===== src/rtl/key_debouncer_pkg.sv =====
// Shared constants for the key front-end: key indices, level encoding and
// a width helper for counters sized from parameters.
package key_debouncer_pkg;

    localparam int KEY_ACTION  = 0;
    localparam int KEY_REACT   = 1;
    localparam int KEY_AVERAGE = 2;
    localparam int KEY_COMPARE = 3;

    localparam logic PRESSED  = 1'b1;
    localparam logic RELEASED = 1'b0;

    function automatic int clog2(input int value);
        int r;
        r = 0;
        while ((1 << r) < value) r++;
        return r;
    endfunction

    // Counters holding 0..value-1 need at least one bit even when value is 1.
    function automatic int cnt_width(input int value);
        return (clog2(value) < 1) ? 1 : clog2(value);
    endfunction

endpackage


===== src/rtl/key_debouncer_if.sv =====
// Key bundle between the raw button pins / consumer FSM (master) and the
// debouncer (slave).
interface key_debouncer_if #(
  parameter int NUM_KEYS = 4
);
  logic [NUM_KEYS-1:0] key_n;
  logic [NUM_KEYS-1:0] key_state;
  logic [NUM_KEYS-1:0] press_pulse;
  logic [NUM_KEYS-1:0] release_pulse;
  logic                any_press;
  logic                sample_tick;

  modport master (
    output key_n,
    input  key_state, press_pulse, release_pulse, any_press, sample_tick
  );

  modport slave (
    input  key_n,
    output key_state, press_pulse, release_pulse, any_press, sample_tick
  );
endinterface


===== src/rtl/key_debounce_channel.sv =====
// One key: 2-flop synchroniser, tick-driven stability counter, debounced level
// and one-cycle press/release strobes registered on acceptance.
module key_debounce_channel
  import key_debouncer_pkg::*;
#(
  parameter int STABLE_SAMPLES = 20
) (
  input  logic clk,
  input  logic rst,
  input  logic sample_tick,
  input  logic key_n,
  output logic key_state,
  output logic press_pulse,
  output logic release_pulse
);
  localparam int            CW   = cnt_width(STABLE_SAMPLES);
  localparam logic [CW-1:0] LAST = CW'(STABLE_SAMPLES - 1);

  logic          sync1;
  logic          sync2;
  logic          raw_p;
  logic [CW-1:0] cnt;

  // Synchroniser resets high so an untouched key reads as released.
  always_ff @(posedge clk or posedge rst) begin
    if (rst) begin
      sync1 <= 1'b1;
      sync2 <= 1'b1;
    end else begin
      sync1 <= key_n;
      sync2 <= sync1;
    end
  end

  assign raw_p = ~sync2;

  always_ff @(posedge clk or posedge rst) begin
    if (rst) begin
      cnt           <= '0;
      key_state     <= RELEASED;
      press_pulse   <= 1'b0;
      release_pulse <= 1'b0;
    end else begin
      press_pulse   <= 1'b0;
      release_pulse <= 1'b0;
      if (sample_tick) begin
        if (raw_p == key_state) begin
          cnt <= '0;
        end else if (cnt == LAST) begin
          cnt           <= '0;
          key_state     <= raw_p;
          press_pulse   <= (raw_p == PRESSED);
          release_pulse <= (raw_p == RELEASED);
        end else begin
          cnt <= cnt + CW'(1);
        end
      end
    end
  end
endmodule


===== src/rtl/key_debouncer.sv =====
// Debounces NUM_KEYS active-low buttons: shared sample-tick prescaler feeding
// independent per-key channels; any_press is the OR of the press strobes.
module key_debouncer
  import key_debouncer_pkg::*;
#(
  parameter int NUM_KEYS       = 4,
  parameter int CLK_FREQ_HZ    = 12000000,
  parameter int SAMPLE_HZ      = 1000,
  parameter int STABLE_SAMPLES = 20
) (
  input logic            clk,
  input logic            rst,
  key_debouncer_if.slave bus
);
  localparam int            TICK_DIV = CLK_FREQ_HZ / SAMPLE_HZ;
  localparam int            PW       = cnt_width(TICK_DIV);
  localparam logic [PW-1:0] PRE_LAST = PW'(TICK_DIV - 1);

  logic [PW-1:0]       pre_cnt;
  logic                tick;
  logic [NUM_KEYS-1:0] state_v;
  logic [NUM_KEYS-1:0] press_v;
  logic [NUM_KEYS-1:0] release_v;

  // Tick is registered, so it lands one cycle after the count hits its top.
  always_ff @(posedge clk or posedge rst) begin
    if (rst) begin
      pre_cnt <= '0;
      tick    <= 1'b0;
    end else begin
      tick    <= (pre_cnt == PRE_LAST);
      pre_cnt <= (pre_cnt == PRE_LAST) ? '0 : pre_cnt + PW'(1);
    end
  end

  for (genvar i = 0; i < NUM_KEYS; i++) begin : g_ch
    key_debounce_channel #(
      .STABLE_SAMPLES(STABLE_SAMPLES)
    ) u_ch (
      .clk          (clk),
      .rst          (rst),
      .sample_tick  (tick),
      .key_n        (bus.key_n[i]),
      .key_state    (state_v[i]),
      .press_pulse  (press_v[i]),
      .release_pulse(release_v[i])
    );
  end

  assign bus.key_state     = state_v;
  assign bus.press_pulse   = press_v;
  assign bus.release_pulse = release_v;
  assign bus.any_press     = |press_v;
  assign bus.sample_tick   = tick;
endmodule


===== src/flat_wrapper.sv =====
// flat-port wrapper written by rule: the top's interface ports become plain ports
module key_debouncer_flat import key_debouncer_pkg::*;
#(
  parameter int NUM_KEYS       = 4,
  parameter int CLK_FREQ_HZ    = 12000000,
  parameter int SAMPLE_HZ      = 1000,
  parameter int STABLE_SAMPLES = 20
)
  (clk, rst, bus_key_n, bus_key_state, bus_press_pulse, bus_release_pulse, bus_any_press, bus_sample_tick);
  key_debouncer_if #(.NUM_KEYS(NUM_KEYS)) bus_i ();
  input logic clk;
  input logic rst;
  input wire logic [$bits(bus_i.key_n)-1:0] bus_key_n;
  output wire logic [$bits(bus_i.key_state)-1:0] bus_key_state;
  output wire logic [$bits(bus_i.press_pulse)-1:0] bus_press_pulse;
  output wire logic [$bits(bus_i.release_pulse)-1:0] bus_release_pulse;
  output wire logic [$bits(bus_i.any_press)-1:0] bus_any_press;
  output wire logic [$bits(bus_i.sample_tick)-1:0] bus_sample_tick;
  assign bus_i.key_n = bus_key_n;
  assign bus_key_state = bus_i.key_state;
  assign bus_press_pulse = bus_i.press_pulse;
  assign bus_release_pulse = bus_i.release_pulse;
  assign bus_any_press = bus_i.any_press;
  assign bus_sample_tick = bus_i.sample_tick;
  key_debouncer #(.NUM_KEYS(NUM_KEYS), .CLK_FREQ_HZ(CLK_FREQ_HZ), .SAMPLE_HZ(SAMPLE_HZ), .STABLE_SAMPLES(STABLE_SAMPLES)) u_core (.clk(clk), .rst(rst), .bus(bus_i));
endmodule

===== config.mk =====
export PLATFORM = asap7
export DESIGN_NAME = key_debouncer_flat
export DESIGN_NICKNAME = d
export VERILOG_FILES = /design/src/rtl/key_debouncer_pkg.sv /design/src/rtl/key_debouncer_if.sv /design/src/rtl/key_debounce_channel.sv /design/src/rtl/key_debouncer.sv /design/src/flat_wrapper.sv
export SDC_FILE = /design/constraint.sdc
export NUM_CORES = 1
export LEC_CHECK = 0
export BUFFER_PORTS_ARGS = -buffer_cell BUFx2_ASAP7_75t_R
export CAP_MARGIN = 10
export CORE_ASPECT_RATIO = 1.5
export CORE_MARGIN = 0.5
export CORE_UTILIZATION = 60
export CORNER = WC
export DETAILED_ROUTE_END_ITERATION = 10
export HOLD_SLACK_MARGIN = 8.0
export PLACE_DENSITY = 0.87
export SLEW_MARGIN = 25
export SYNTH_ARGS = -nofsm -noshare
export SYNTH_HDL_FRONTEND = slang
export SYNTH_SLANG_ARGS = --single-unit
export TNS_END_PERCENT = 50

===== constraint.sdc =====
# times in ps, capacitances in fF
create_clock -name clk -period 580 [get_ports clk]
set_input_delay 58 -clock clk [delete_from_list [all_inputs] [get_ports clk]]
set_output_delay 58 -clock clk [all_outputs]
set_load 5 [all_outputs]

===== asap7_excerpts/config.mk =====
# From asap7/config.mk (excerpt)
# A value set with ?= is a default, which the design's own settings replace.
export DONT_USE_CELLS          = *x1p*_ASAP7* *xp*_ASAP7*
export DONT_USE_CELLS          += SDF* ICG*
export IO_PLACER_H             ?= M4
export IO_PLACER_V             ?= M5
export PLACE_DENSITY ?= 0.60
export MIN_ROUTING_LAYER       ?= M2
export MIN_CLK_ROUTING_LAYER   ?= M4
export MAX_ROUTING_LAYER       ?= M7

===== asap7_excerpts/tech.lef =====
# From asap7/lef/asap7_tech_1x_201209.lef (excerpt)
LAYER M2
  TYPE ROUTING ;
  DIRECTION HORIZONTAL ;
  WIDTH 0.018 ;
  PITCH 0.045 0.036 ;
END M2
LAYER M3
  TYPE ROUTING ;
  DIRECTION VERTICAL ;
  PITCH 0.036 ;
  WIDTH 0.018 ;
END M3
LAYER M4
  TYPE ROUTING ;
  DIRECTION HORIZONTAL ;
  PITCH 0.048 ;
  WIDTH 0.024 ;
END M4
LAYER M5
  TYPE ROUTING ;
  DIRECTION VERTICAL ;
  PITCH 0.048 ;
  WIDTH 0.024 ;
END M5
LAYER M6
  TYPE ROUTING ;
  DIRECTION HORIZONTAL ;
  PITCH 0.064 ;
  WIDTH 0.032 ;
END M6
LAYER M7
  TYPE ROUTING ;
  DIRECTION VERTICAL ;
  PITCH 0.064 ;
  WIDTH 0.032 ;
  TYPE ROUTING ;
  DIRECTION VERTICAL ;
END M7
# From asap7/lef/asap7sc7p5t_28_R_1x_220121a.lef (excerpt)
SITE asap7sc7p5t
  CLASS CORE ;
  SIZE 0.054 BY 0.270 ;
END asap7sc7p5t

===== asap7_excerpts/setRC.tcl =====
# From asap7/setRC.tcl (excerpt)
# kohm/um and fF/um, for estimates until the routed wires are extracted.
set_layer_rc -layer M2 -resistance 4.62311E-02 -capacitance 1.84542E-01
set_layer_rc -layer M3 -resistance 3.63251E-02 -capacitance 1.53955E-01
set_layer_rc -layer M4 -resistance 2.03083E-02 -capacitance 1.89434E-01
set_layer_rc -layer M5 -resistance 1.93005E-02 -capacitance 1.71593E-01
set_layer_rc -layer M6 -resistance 1.18619E-02 -capacitance 1.76146E-01
set_layer_rc -layer M7 -resistance 1.25311E-02 -capacitance 1.47030E-01
set_wire_rc -signal -resistance 3.23151E-02 -capacitance 1.73323E-01
set_wire_rc -clock -resistance 5.13971E-02 -capacitance 1.44549E-01

===== asap7_excerpts/cells.lib =====
/* Parts of the Liberty data used for synthesis and timing (excerpt, values as in the source). It
   holds, for a selection of cell families, the type with the most instances after synthesis (run
   1). It also covers part of the worst setup path after synthesis (run 1). Delay tables are given
   for some arcs of that path, cut to the rows and columns near its slews and loads. Of an arc's
   conditions, only those that set its delay on the path are kept. All files have the units and
   conditions of the first. Other cells, attributes and tables are omitted. */
/* asap7/lib/NLDM/asap7sc7p5t_INVBUF_RVT_SS_nldm_220122.lib.gz */
library (asap7sc7p5t_INVBUF_RVT_SS_nldm_211120) {
  delay_model : table_lookup;
  capacitive_load_unit (1,ff);
  leakage_power_unit : "1pW";
  time_unit : "1ps";
  voltage_unit : "1V";
  nom_temperature : 100;
  nom_voltage : 0.63;
  operating_conditions (PVT_0P63V_100C) {
    process : 1;
    temperature : 100;
    voltage : 0.63;
  }
  lu_table_template (delay_template_7x7_x1) {
    variable_1 : input_net_transition;
    variable_2 : total_output_net_capacitance;
  }
  cell (BUFx2_ASAP7_75t_R) {
    area : 0.0729;
    leakage_power () {
      value : 1885.9;
    }
    pin (Y) {
      direction : output;
      function : "A";
    }
    pin (A) {
      direction : input;
      capacitance : 0.5065;
    }
  }
  cell (BUFx6f_ASAP7_75t_R) {
    area : 0.1458;
    pin (Y) {
      direction : output;
      function : "A";
      timing () {
        related_pin : "A";
        timing_sense : positive_unate;
        timing_type : combinational;
        cell_fall (delay_template_7x7_x1) {
          index_1 ("20, 40");
          index_2 ("2.88, 5.76");
          values ( \
            "28.8082, 32.1925", \
            "35.6888, 39.0962" \
          );
        }
      }
    }
    pin (A) {
      direction : input;
      capacitance : 1.11924;
    }
  }
  cell (INVx1_ASAP7_75t_R) {
    area : 0.04374;
    leakage_power () {
      value : 707.158;
    }
    pin (Y) {
      direction : output;
      function : "!A";
    }
    pin (A) {
      direction : input;
      capacitance : 0.578766;
    }
  }
}
/* asap7/lib/NLDM/asap7sc7p5t_OA_RVT_SS_nldm_211120.lib.gz */
library (asap7sc7p5t_OA_RVT_SS_nldm_211120) {
  lu_table_template (delay_template_7x7_x1) {
    variable_1 : input_net_transition;
    variable_2 : total_output_net_capacitance;
  }
  cell (OA211x2_ASAP7_75t_R) {
    area : 0.11664;
    pin (Y) {
      direction : output;
      function : "(A1 * B * C) + (A2 * B * C)";
      timing () {
        related_pin : "C";
        timing_sense : positive_unate;
        timing_type : combinational;
        when : "(A1 * A2 * B)";
        cell_fall (delay_template_7x7_x1) {
          index_1 ("20, 40, 80, 160");
          index_2 ("1.44, 2.88");
          values ( \
            "60.2558, 66.5479", \
            "67.6786, 73.9354", \
            "82.7357, 88.9136", \
            "109.168, 115.834" \
          );
        }
      }
    }
    pin (A1) {
      direction : input;
      capacitance : 0.452518;
    }
    pin (A2) {
      direction : input;
      capacitance : 0.481403;
    }
    pin (B) {
      direction : input;
      capacitance : 0.364942;
    }
    pin (C) {
      direction : input;
      capacitance : 0.375156;
    }
  }
}
/* asap7/lib/NLDM/asap7sc7p5t_SEQ_RVT_SS_nldm_220123.lib */
library (asap7sc7p5t_SEQ_RVT_SS_nldm_220123) {
  lu_table_template (delay_template_7x7) {
    variable_1 : input_net_transition;
    variable_2 : total_output_net_capacitance;
  }
  cell (DFFASRHQNx1_ASAP7_75t_R) {
    area : 0.37908;
    leakage_power () {
      value : 4004.39;
    }
    pin (QN) {
      direction : output;
      function : "IQN";
      timing () {
        related_pin : "CLK";
        timing_sense : non_unate;
        timing_type : rising_edge;
        cell_fall (delay_template_7x7) {
          index_1 ("5, 10");
          index_2 ("1.44, 2.88");
          values ( \
            "89.6984, 103.894", \
            "91.5516, 105.75" \
          );
        }
      }
    }
    pin (CLK) {
      direction : input;
      capacitance : 0.433982;
    }
    pin (D) {
      direction : input;
      capacitance : 0.527811;
    }
    pin (RESETN) {
      direction : input;
      capacitance : 0.704025;
    }
    pin (SETN) {
      direction : input;
      capacitance : 1.02641;
    }
    ff (IQN,IQNN) {
      clear : "!SETN";
      clocked_on : "CLK";
      next_state : "!D";
      preset : "!RESETN";
    }
  }
}
/* asap7/lib/NLDM/asap7sc7p5t_SIMPLE_RVT_SS_nldm_211120.lib.gz */
library (asap7sc7p5t_SIMPLE_RVT_SS_nldm_211120) {
  lu_table_template (delay_template_7x7_x1) {
    variable_1 : input_net_transition;
    variable_2 : total_output_net_capacitance;
  }
  cell (OR3x1_ASAP7_75t_R) {
    area : 0.08748;
    pin (Y) {
      direction : output;
      function : "(A) + (B) + (C)";
      timing () {
        related_pin : "B";
        timing_sense : positive_unate;
        timing_type : combinational;
        cell_fall (delay_template_7x7_x1) {
          index_1 ("20, 40, 80, 160");
          index_2 ("1.44, 2.88");
          values ( \
            "51.1394, 60.1678", \
            "55.5064, 64.4964", \
            "63.2275, 72.5394", \
            "74.3146, 83.9435" \
          );
        }
      }
    }
    pin (A) {
      direction : input;
      capacitance : 0.549179;
    }
    pin (B) {
      direction : input;
      capacitance : 0.510903;
    }
    pin (C) {
      direction : input;
      capacitance : 0.511424;
    }
  }
  cell (OR4x2_ASAP7_75t_R) {
    area : 0.11664;
    pin (Y) {
      direction : output;
      function : "(A) + (B) + (C) + (D)";
      timing () {
        related_pin : "C";
        timing_sense : positive_unate;
        timing_type : combinational;
        cell_fall (delay_template_7x7_x1) {
          index_1 ("20, 40");
          index_2 ("2.88, 5.76, 11.52");
          values ( \
            "79.7931, 91.2368, 109.485", \
            "83.1875, 94.6419, 112.905" \
          );
        }
      }
    }
    pin (A) {
      direction : input;
      capacitance : 0.552405;
    }
    pin (B) {
      direction : input;
      capacitance : 0.507768;
    }
    pin (C) {
      direction : input;
      capacitance : 0.505396;
    }
    pin (D) {
      direction : input;
      capacitance : 0.523285;
    }
  }
  cell (OR5x1_ASAP7_75t_R) {
    area : 0.11664;
    pin (Y) {
      direction : output;
      function : "(A) + (B) + (C) + (D) + (E)";
      timing () {
        related_pin : "D";
        timing_sense : positive_unate;
        timing_type : combinational;
        cell_fall (delay_template_7x7_x1) {
          index_1 ("20, 40");
          index_2 ("0.72, 1.44");
          values ( \
            "72.6214, 79.7066", \
            "75.9131, 82.9926" \
          );
        }
      }
    }
    pin (A) {
      direction : input;
      capacitance : 0.483058;
    }
    pin (B) {
      direction : input;
      capacitance : 0.434739;
    }
    pin (C) {
      direction : input;
      capacitance : 0.433194;
    }
    pin (D) {
      direction : input;
      capacitance : 0.434474;
    }
    pin (E) {
      direction : input;
      capacitance : 0.47167;
    }
  }
}

# Cells and area after synthesis (run 1), for the excerpt's cell types
[synth_cell_usage]
columns = ["cell", "n", "area_um2"]
rows = [
  ["DFFASRHQNx1", 55, 20.849],
  ["INVx1", 47, 2.056],
  ["BUFx2", 18, 1.312],
  ["OR3x1", 15, 1.312],
  ["BUFx6f", 1, 0.146],
  ["OA211x2", 1, 0.117],
  ["OR4x2", 1, 0.117],
  ["OR5x1", 1, 0.117],
  ["other types (16)", 108, 11.372],
  ["total", 247, 37.398],
]

# Slew, load and delay along the worst setup path after synthesis (run 1)
# Ideal clock, no wire load.
[synth_path_start]
kind = "reg2reg"
launch_clock_arrival_ps = 0.0
[synth_path_arcs]
columns = ["cell", "pins", "edges", "input_transition_ps", "load_fF", "arc_delay_ps", "t_out_ps"]
rows = [
  ["DFFASRHQNx1", "CLK to QN", "rise to fall", 0.0, 2.38, 97.1, 97.1],
  ["OR3x1", "B to Y", "fall to fall", 54.8, 2.68, 66.2, 163.3],
  ["OR5x1", "D to Y", "fall to fall", 38.5, 0.51, 73.6, 236.9],
  ["OR4x2", "C to Y", "fall to fall", 23.9, 3.99, 84.9, 321.7],
  ["OA211x2", "C to Y", "fall to fall", 42.0, 1.12, 67.0, 388.8],
  ["BUFx6f", "A to Y", "fall to fall", 22.9, 0.52, 27.0, 415.8],
]
[synth_path_end]
t_arrival_ps = 415.8
required_ps = 569.4
path_slack_ps = 153.6

==> results of run 1 <==
-- power by group --
part / total [mW] / switching (mW) / internal (mW)
clock: 0.0399 / 0.0247 / 0.0152
sequential: 0.0529 / 0.000470 / 0.0523
combinational: 0.00652 / 0.00442 / 0.00178
-- worst paths after layout --
kind                                           start                                end  slack [ps]  depth (start not counted)
max                           u_core.bus.sample_tick                    bus_sample_tick         120                          2
min                                              rst      u_core.g_ch[3].u_ch.key_state          31                          3
max reg2reg                   u_core.bus.sample_tick  u_core.g_ch[0].u_ch.release_pulse         131                          4
min reg2reg                u_core.g_ch[0].u_ch.sync1          u_core.g_ch[0].u_ch.sync2          56                          1
max in group asynchronous                        rst         u_core.g_ch[3].u_ch.cnt[2]         386                          4
min in group clk                        bus_key_n[3]          u_core.g_ch[3].u_ch.sync1          39                          4
-- kinds of logic after synthesis --
group	after synthesis
simple gates	79
buf+inv	66
flops	55
compound gates	31
xor+xnor	15
other cells	1
-- critical path: stages (launching register included) --
cell and delay [ps]:
DFFASRHQNx1 182, INVx1 72, BUFx2 63
-- area by class of cell --
cell class	instances	area [um2]	area share
inverter	47	2.08	0.0479
timing repair buffer	33	2.41	0.0553
tie	55	2.41	0.0553
clock buffer	8	0.714	0.0164
sequential	55	20.8	0.479
tap	70	2.04	0.0469
multi-input combinational	125	13.0	0.299
-- routing by layer --
metal / up-vias / track usage / part of all wire
M7: - / 0 / 0
M3: 93 / 0.197 / 0.58
M5: 0 / 0.0236 / 0.020
M4: 15 / 0.0196 / 0.057
M2: 1214 / 0.162 / 0.34
M1: 870 / - / -
M6: 0 / 0 / 0
-- cells in the mapped netlist (all sizes together) --
master     count
AND2          11
AND3          17
AND4           6
AO21           8
AO32           4
BUF           19
DFFASRHQN     55
INV           47
NAND2         10
NOR2           2
OA21           5
OA211          1
OA31           1
OAI21         12
OR2           10
OR3           15
OR4            7
OR5            1
TIEHI          1
XNOR2         10
XOR2           5
-- flip-flops by register name, indices dropped and copies added, names as in the netlist --
| name | count |
|---|---|
| u_core.g_ch.u_ch.sync1 | 4 |
| u_core.g_ch.u_ch.release_pulse | 4 |
| u_core.g_ch.u_ch.cnt | 20 |
| u_core.g_ch.u_ch.press_pulse | 4 |
| u_core.pre_cnt | 14 |
| u_core.bus.sample_tick | 1 |
| u_core.g_ch.u_ch.key_state | 4 |
| u_core.g_ch.u_ch.sync2 | 4 |
-- repair_timing --
| item | CTS | global route |
|---|---|---|
| hold endpoints to repair | 15 | 4 |
| endpoints found under the setup margin | 0 | 0 |
| hold buffers | 9 | 4 |
==> results.cfg, run 1 <==
[status]
status = completed

[yosys]
netlist_area_um2 = 37.4
yosys.area_share.adder = 0
ys_seq_elements = 55
synth-simple-area-share = 0.192
synth-compound-area-share = 0.0912
ys_types = 24
yosysSeqAreaShare = 0.558
syn_inst = 247
synthTopCellsByArea = DFFASRHQNx1 56%, INVx1 5.5%, XNOR2x2 4.3%
syn_area_per_cell_um2 = 0.151
yosys.area.top_type = DFFASRHQNx1
yosys_warnings = 1
synth_comb_area_leader = simple AND/OR/NAND/NOR gates
synth-xor-area-share = 0.0643
synth_top_area_share = 0.558

[placement]
placed_area_um2 = 41.8
hpwl_um = 373
post-place-ws_ps = 142
gp_congestion = 0.508
placed_cells = 372
io_buffers = 19

[power_and_ir_drop]
ir_drop_uv = 961
p_per_area_nw_per_um2 = 2280
power_mw = 0.0993
leakagePower_nw = 442

[timing]
final.setup.tns_ps = 0
worstMarginPinSlew_ps = 199
setup_viol = 0
relSlewSlack = 0.379
fin_hold_ws_ps = 30.8
max_freq_ghz = 2.18
timing.clock.skew_ps = 8.59
slew_violations = 0
setup_ws_ps = 120
hold_violations = 0
finalCriticalPeriod_ps = 460
fin_crit_sh = 0.792
rsz0062_at_grt = no

[global_routing]
grt_max_degree = 42
grt_pass1_vias = 2064
grt_remaining_overflow = 0
grt_usage = 0.0831
grt_first_pass_wirelength_um = 860

[routing]
ant_nets = 0
wl_um = 494
m4WireLength_um = 28
wl_m2_um = 167
wire_per_inst_um = 1.26
drt-pass1-iter-count = 2
wl_m3_um = 287
drc_errors = 0
vias = 2192
drt_iter0_drc = 73
vias_per_cell = 5.58

[clocking]
clk_pin_slew_ps = 67
cts_max_path_buffers = 2
htreeDepth = 2
worstSkewPairLatency_ps = 84
tritoncts = done
cts_buffers = 5
cts_resized = 0
cts-root-buf = BUFx2
cts_sinks = 55
postCtsSetupBuffers = 0

[setup_path]
critPathKind = reg2out
cp_data_required_time_ps = 522
crit_path_end_kind = primary output
arrival_ps = 402
cp-start-kind = register
critPathMaxFanout = 17

[layout]
fin_cells = 393
nNetsFinal = 328
num_antenna_cells = 0
layout_common_cells = 55 x DFFASRHQNx1, 55 x TIEHIx1, 46 x INVx1
area_growth_pct = 16.3
final_area_um2 = 43.5
nFillCells = 300
final_util = 0.722
drive_gt1_frac = 0.266

[die]
coreArea_um2 = 60.2
fp.dieW_um = 7.45
fp.dieH_um = 10.7
initial_utilization = 0.621
ioPinCount = 20
die-area_um2 = 79.4
rows = 35

[min_path]
min_path_type = in2async

[run]
maxCapViolCount = 0
Power figures use the tool's default switching activity.
==> run 2, diff against run 1 <==
==> constraint.sdc (replaced) <==
# times in ps, capacitances in fF
create_clock -name clk -period 464 [get_ports clk]
set_input_delay 46.4 -clock clk [delete_from_list [all_inputs] [get_ports clk]]
set_output_delay 46.4 -clock clk [all_outputs]
set_load 5 [all_outputs]
==> run 2 against run 1 <==
  * Register-to-register slack got worse by 94 ps
  * Critical endpoint is now u_core.pre_cnt[7]
  * Flip-flop and latch count is the same
  * Critical path type is now reg2reg
  * Clock-buffer cell count unchanged
  * Highest routed layer unchanged
  * Total power is 28% higher
  * Sequential share of layout area down 0.40 points
  * First-iteration DRC count shrank 25%
  * Setup slack got worse by 83 ps
  * Cell count rose by 1.0%
  * Wire length shrank 1.6%
  * Hold slack got worse by 6.1 ps
==> results.cfg, run 2 (same netlist as run 1, synthesis figures left out) <==
[timing]
hold_violations = 0
max_freq_ghz = 2.34
worstMarginPinSlew_ps = 210
fin_crit_sh = 0.919
timing.clock.skew_ps = 10.6
setup_viol = 0
fin_hold_ws_ps = 24.7
relSlewSlack = 0.344
slew_violations = 0
final.setup.tns_ps = 0
finalCriticalPeriod_ps = 427
rsz0062_at_grt = no

[placement]
placed_cells = 376
hpwl_um = 373
io_buffers = 19
gp_congestion = 0.509
placed_area_um2 = 42.1

[layout]
ff_latch_area_um2 = 20.8
multi_input_area_um2 = 13.0
regMostFlops = u_core.g_ch.u_ch.cnt
largest_reg_flops = 20
nNetsFinal = 332
layout_common_cells = 55 x DFFASRHQNx1, 55 x TIEHIx1, 46 x INVx1
num_antenna_cells = 0
nFillCells = 319
top_regs = u_core.g_ch.u_ch.cnt x20, u_core.pre_cnt x14
area_growth_pct = 17.3
fin_cells = 397
final_area_um2 = 43.9
drive_gt1_frac = 0.275

[routing]
ant_nets = 0
drc_errors = 0
drt-pass1-iter-count = 2
drt_iter0_drc = 55
wire_per_inst_um = 1.22
vias = 2242
wl_um = 486
vias_per_cell = 5.65

[setup_path]
crit_path_end_kind = register
cp-start-kind = register
critPathMaxFanout = 8
cp_data_required_time_ps = 546
arrival_ps = 509
critPathKind = reg2reg

[global_routing]
grt_max_degree = 46
grt_pass1_vias = 2107
grt_first_pass_wirelength_um = 876
grt_usage = 0.0839
grt_remaining_overflow = 0

[clocking]
tritoncts = done
cts_buffers = 5
htreeDepth = 2
cts-root-buf = BUFx2
cts_resized = 0
cts_sinks = 55
worstSkewPairLatency_ps = 86
cts_max_path_buffers = 2
clk_pin_slew_ps = 70
postCtsSetupBuffers = 0

[run]
maxCapViolCount = 0

[power_and_ir_drop]
p_per_area_nw_per_um2 = 2910
switching_power_mw = 0.0377
p_comb_frac = 0.063
leakagePower_nw = 451
ir_drop_uv = 1350
clockPowerShare = 0.418
power_switching_share = 0.296
seqPwrFrac = 0.519
power_mw = 0.128
cellInternalPower_mw = 0.0893

[die]
initial_utilization = 0.621
rows = 35
fp.dieW_um = 7.45
ioPinCount = 20
coreArea_um2 = 60.2
fp.dieH_um = 10.7
die-area_um2 = 79.4

[status]
status = completed

[min_path]
min_path_type = in2async
## run 2: cell count changes in the layout (fill, tap and decap cells not counted)
| cell | change |
|---|---|
| BUFx2 | +3 |
| BUFx8 | +2 |
| BUFx10 | -1 |
## run 2: layout make-up
cell class / instances / area share
Timing Repair Buffer: 37 / 0.0615
Tie cell: 55 / 0.0549
Clock buffer: 8 / 0.0180
Inverter: 47 / 0.0475
Sequential cell: 55 / 0.475
Tap cell: 70 / 0.0465
Multi-Input combinational cell: 125 / 0.296
## run 2: path summary, 6_finish.rpt
kind,to,start,cells past startpoint,slack [ps]
setup / recovery,u_core.pre_cnt[7],u_core.pre_cnt[10],4,37
hold / removal,u_core.g_ch[3].u_ch.cnt[3],rst,3,25
setup reg to reg,u_core.pre_cnt[7],u_core.pre_cnt[10],4,37
hold reg to reg,u_core.g_ch[0].u_ch.sync2,u_core.g_ch[0].u_ch.sync1,1,55
max in group asynchronous,u_core.g_ch[0].u_ch.press_pulse,rst,4,289
min in group clk,u_core.g_ch[3].u_ch.sync1,bus_key_n[3],4,25
## run 2: repair_timing
| item | CTS | global route |
|---|---|---|
| endpoints found under the hold margin | 40 | 0 |
| hold buffers | 13 | 0 |
| endpoints found under the setup margin | 0 | 0 |
## run 2: critical path, stage by stage, from the launching register on
cell and delay (ps):
DFFASRHQNx1 122, OR3x1 69, OR5x1 75, OR4x2 88, OA211x2 67
## run 2: power by group through the flow
stage          registers, mW  clock network (mW)  logic, mW
2_1_floorplan         0.0683                   0    0.00530
3_3_place_gp          0.0684                   0    0.00644
3_5_place_dp          0.0684                   0    0.00652
4_1_cts               0.0662              0.0534    0.00792
5_1_grt               0.0662              0.0566    0.00869
6_report              0.0662              0.0533    0.00805
## run 2: through the flow
stage	util	setup WS (ps)
after global placement	0.700	56.7
final	0.728	37.4
after floorplan	-	37.6
after global routing	0.728	29.0
after detailed placement	0.700	51.1
after CTS	0.728	40.0
## run 2: per-layer routing
metal | up-vias | track usage | part of all wire | wire length (um)
M7 | - | 0 | 0 | 0
M1 | 878 | - | - | -
M5 | 0 | 0.0241 | 0.021 | 10
M4 | 16 | 0.0201 | 0.053 | 26
M6 | 0 | 0 | 0 | 0
M3 | 91 | 0.194 | 0.58 | 283
M2 | 1257 | 0.169 | 0.34 | 166
==> run 3, diff against run 2 <==
--- a/config.mk
+++ b/config.mk
@@ -9,11 +9,11 @@
 export CAP_MARGIN = 10
 export CORE_ASPECT_RATIO = 1.5
 export CORE_MARGIN = 0.5
-export CORE_UTILIZATION = 60
+export CORE_UTILIZATION = 35
 export CORNER = WC
 export DETAILED_ROUTE_END_ITERATION = 10
 export HOLD_SLACK_MARGIN = 8.0
-export PLACE_DENSITY = 0.87
+export PLACE_DENSITY = 0.59
 export SLEW_MARGIN = 25
 export SYNTH_ARGS = -nofsm -noshare
 export SYNTH_HDL_FRONTEND = slang
==> run 3 against run 2 <==
  * Final area rose by 1.7%
  * Sequential power barely moved
  * Non-clock buffer count did not move
  * Core utilization fell by 30 points
  * Global-route usage fell by 3.0 points
  * Cell count rose by 5.3%
  * Combinational power fell by 0.7%
  * Via count fell by 1.7%
==> results.cfg, run 3 (same netlist as run 1, synthesis figures left out) <==
[layout]
largest_reg_flops = 20
nNetsFinal = 332
final_util = 0.429
area_growth_pct = 19.3
num_antenna_cells = 0
regMostFlops = u_core.g_ch.u_ch.cnt
layout_common_cells = 55 x DFFASRHQNx1, 55 x TIEHIx1, 46 x INVx1
drive_gt1_frac = 0.273
top_regs = u_core.g_ch.u_ch.cnt x20, u_core.pre_cnt x14
final_area_um2 = 44.6
nFillCells = 533

[placement]
post-place-ws_ps = 49.8
gp_congestion = 0.481
placed_area_um2 = 42.8
io_buffers = 19
hpwl_um = 367

[setup_path]
startpoint = u_core.pre_cnt[10]
path_cells = OR3x1 -> OR5x1 -> OR4x2 -> OA211x2
r2r-start = u_core.pre_cnt[10]
arrival_ps = 498
rrSetupSlack_ps = 44
cp-start-kind = register
max_stage_delay_ps = 114
path_buf_inv = 0
critPathMaxFanout = 8
cp_data_required_time_ps = 542
cp_top_family = simple AND/OR/NAND/NOR gates
r2r_cells = 4
cp_slowest_cell = DFFASRHQNx1
crit_path_end_kind = register
worstReg2RegEnd = u_core.pre_cnt[7]
critPathKind = reg2reg

[clocking]
cts_hold_buf = 13
clk_pin_slew_ps = 40
htreeDepth = 2
cts_max_path_buffers = 2
worstSkewPairLatency_ps = 84
cts_buffers = 5
cts-root-buf = BUFx4
postCtsSetupBuffers = 0
tritoncts = done
cts_resized = 0
cts_sinks = 55

[power_and_ir_drop]
power_mw = 0.134
p_per_area_nw_per_um2 = 3000
ir_drop_uv = 1310
leakagePower_nw = 455

[global_routing]
grt_max_degree = 45
grt_pass1_vias = 2106
grt_usage = 0.0535
grt_remaining_overflow = 0
grt_first_pass_wirelength_um = 889

[die]
initial_utilization = 0.360
ioPinCount = 20
fp.dieW_um = 9.44
rows = 46
coreArea_um2 = 104
die-area_um2 = 129
fp.dieH_um = 13.7

[timing]
slew_violations = 0
hold_violations = 0
setup_viol = 0
worstMarginPinSlew_ps = 205
fin_crit_sh = 0.906
max_freq_ghz = 2.38
finalCriticalPeriod_ps = 420
relSlewSlack = 0.361
final.setup.tns_ps = 0
rsz0062_at_grt = no
setup_ws_ps = 43.6
timing.clock.skew_ps = 6.20

[routing]
drt_iter0_drc = 35
vias_per_cell = 5.28
m4WireLength_um = 23
drt-pass1-iter-count = 2
drc_errors = 0
ant_nets = 0
wire_per_inst_um = 1.21
vias = 2205
wl_um = 507
wl_m3_um = 282
wl_m2_um = 188

[status]
status = completed

[min_path]
min_path_type = in2async

[run]
maxCapViolCount = 0
[run 3: worst min-delay path: stages]
cell	delay [ps]
BUFx2	23
BUFx2	29
INVx3	77
[run 3: power breakdown]
part | total [mW] | internal, mW | switching [mW]
combinational | 0.00799 | 0.00222 | 0.00544
sequential | 0.0662 | 0.0655 | 0.000619
clock | 0.0598 | 0.0281 | 0.0317
[run 3: layout make-up]
class                      instances  area [um2]  area share
sequential                        55        20.8       0.467
multi-input combinational        125        13.0       0.291
clock buffer                       7       0.889      0.0199
tap                               92        2.68      0.0602
timing repair buffer              37        2.70      0.0605
inverter                          47        2.08      0.0467
tie                               55        2.41      0.0539
[run 3: per-layer routing]
layer | up-vias | share of wire | global-route usage
M7 | - | 0 | 0
M6 | 0 | 0 | 0
M5 | 0 | 0.026 | 0.0197
M4 | 14 | 0.045 | 0.0141
M3 | 64 | 0.56 | 0.119
M2 | 1250 | 0.37 | 0.106
M1 | 877 | - | -
[run 3: stage by stage]
| stage | std cells | hold WS [ps] |
|---|---|---|
| floorplan | 301 | 27.5 |
| global placement | 398 | 53.1 |
| detailed placement | 398 | 53.3 |
| CTS | 418 | 32.0 |
| global route | 418 | 29.7 |
| finish | 418 | 32.7 |
[run 3: worst max path at each step]
stage / cells past startpoint / slack, ps / end
final: 4 / 44 / u_core.pre_cnt[7]
after global routing: 4 / 37 / u_core.pre_cnt[7]
after CTS: 4 / 44 / u_core.pre_cnt[7]
after detailed placement: 4 / 50 / u_core.pre_cnt[7]
after global placement: 4 / 53 / u_core.pre_cnt[7]
after floorplan: 5 / 38 / u_core.pre_cnt[7]
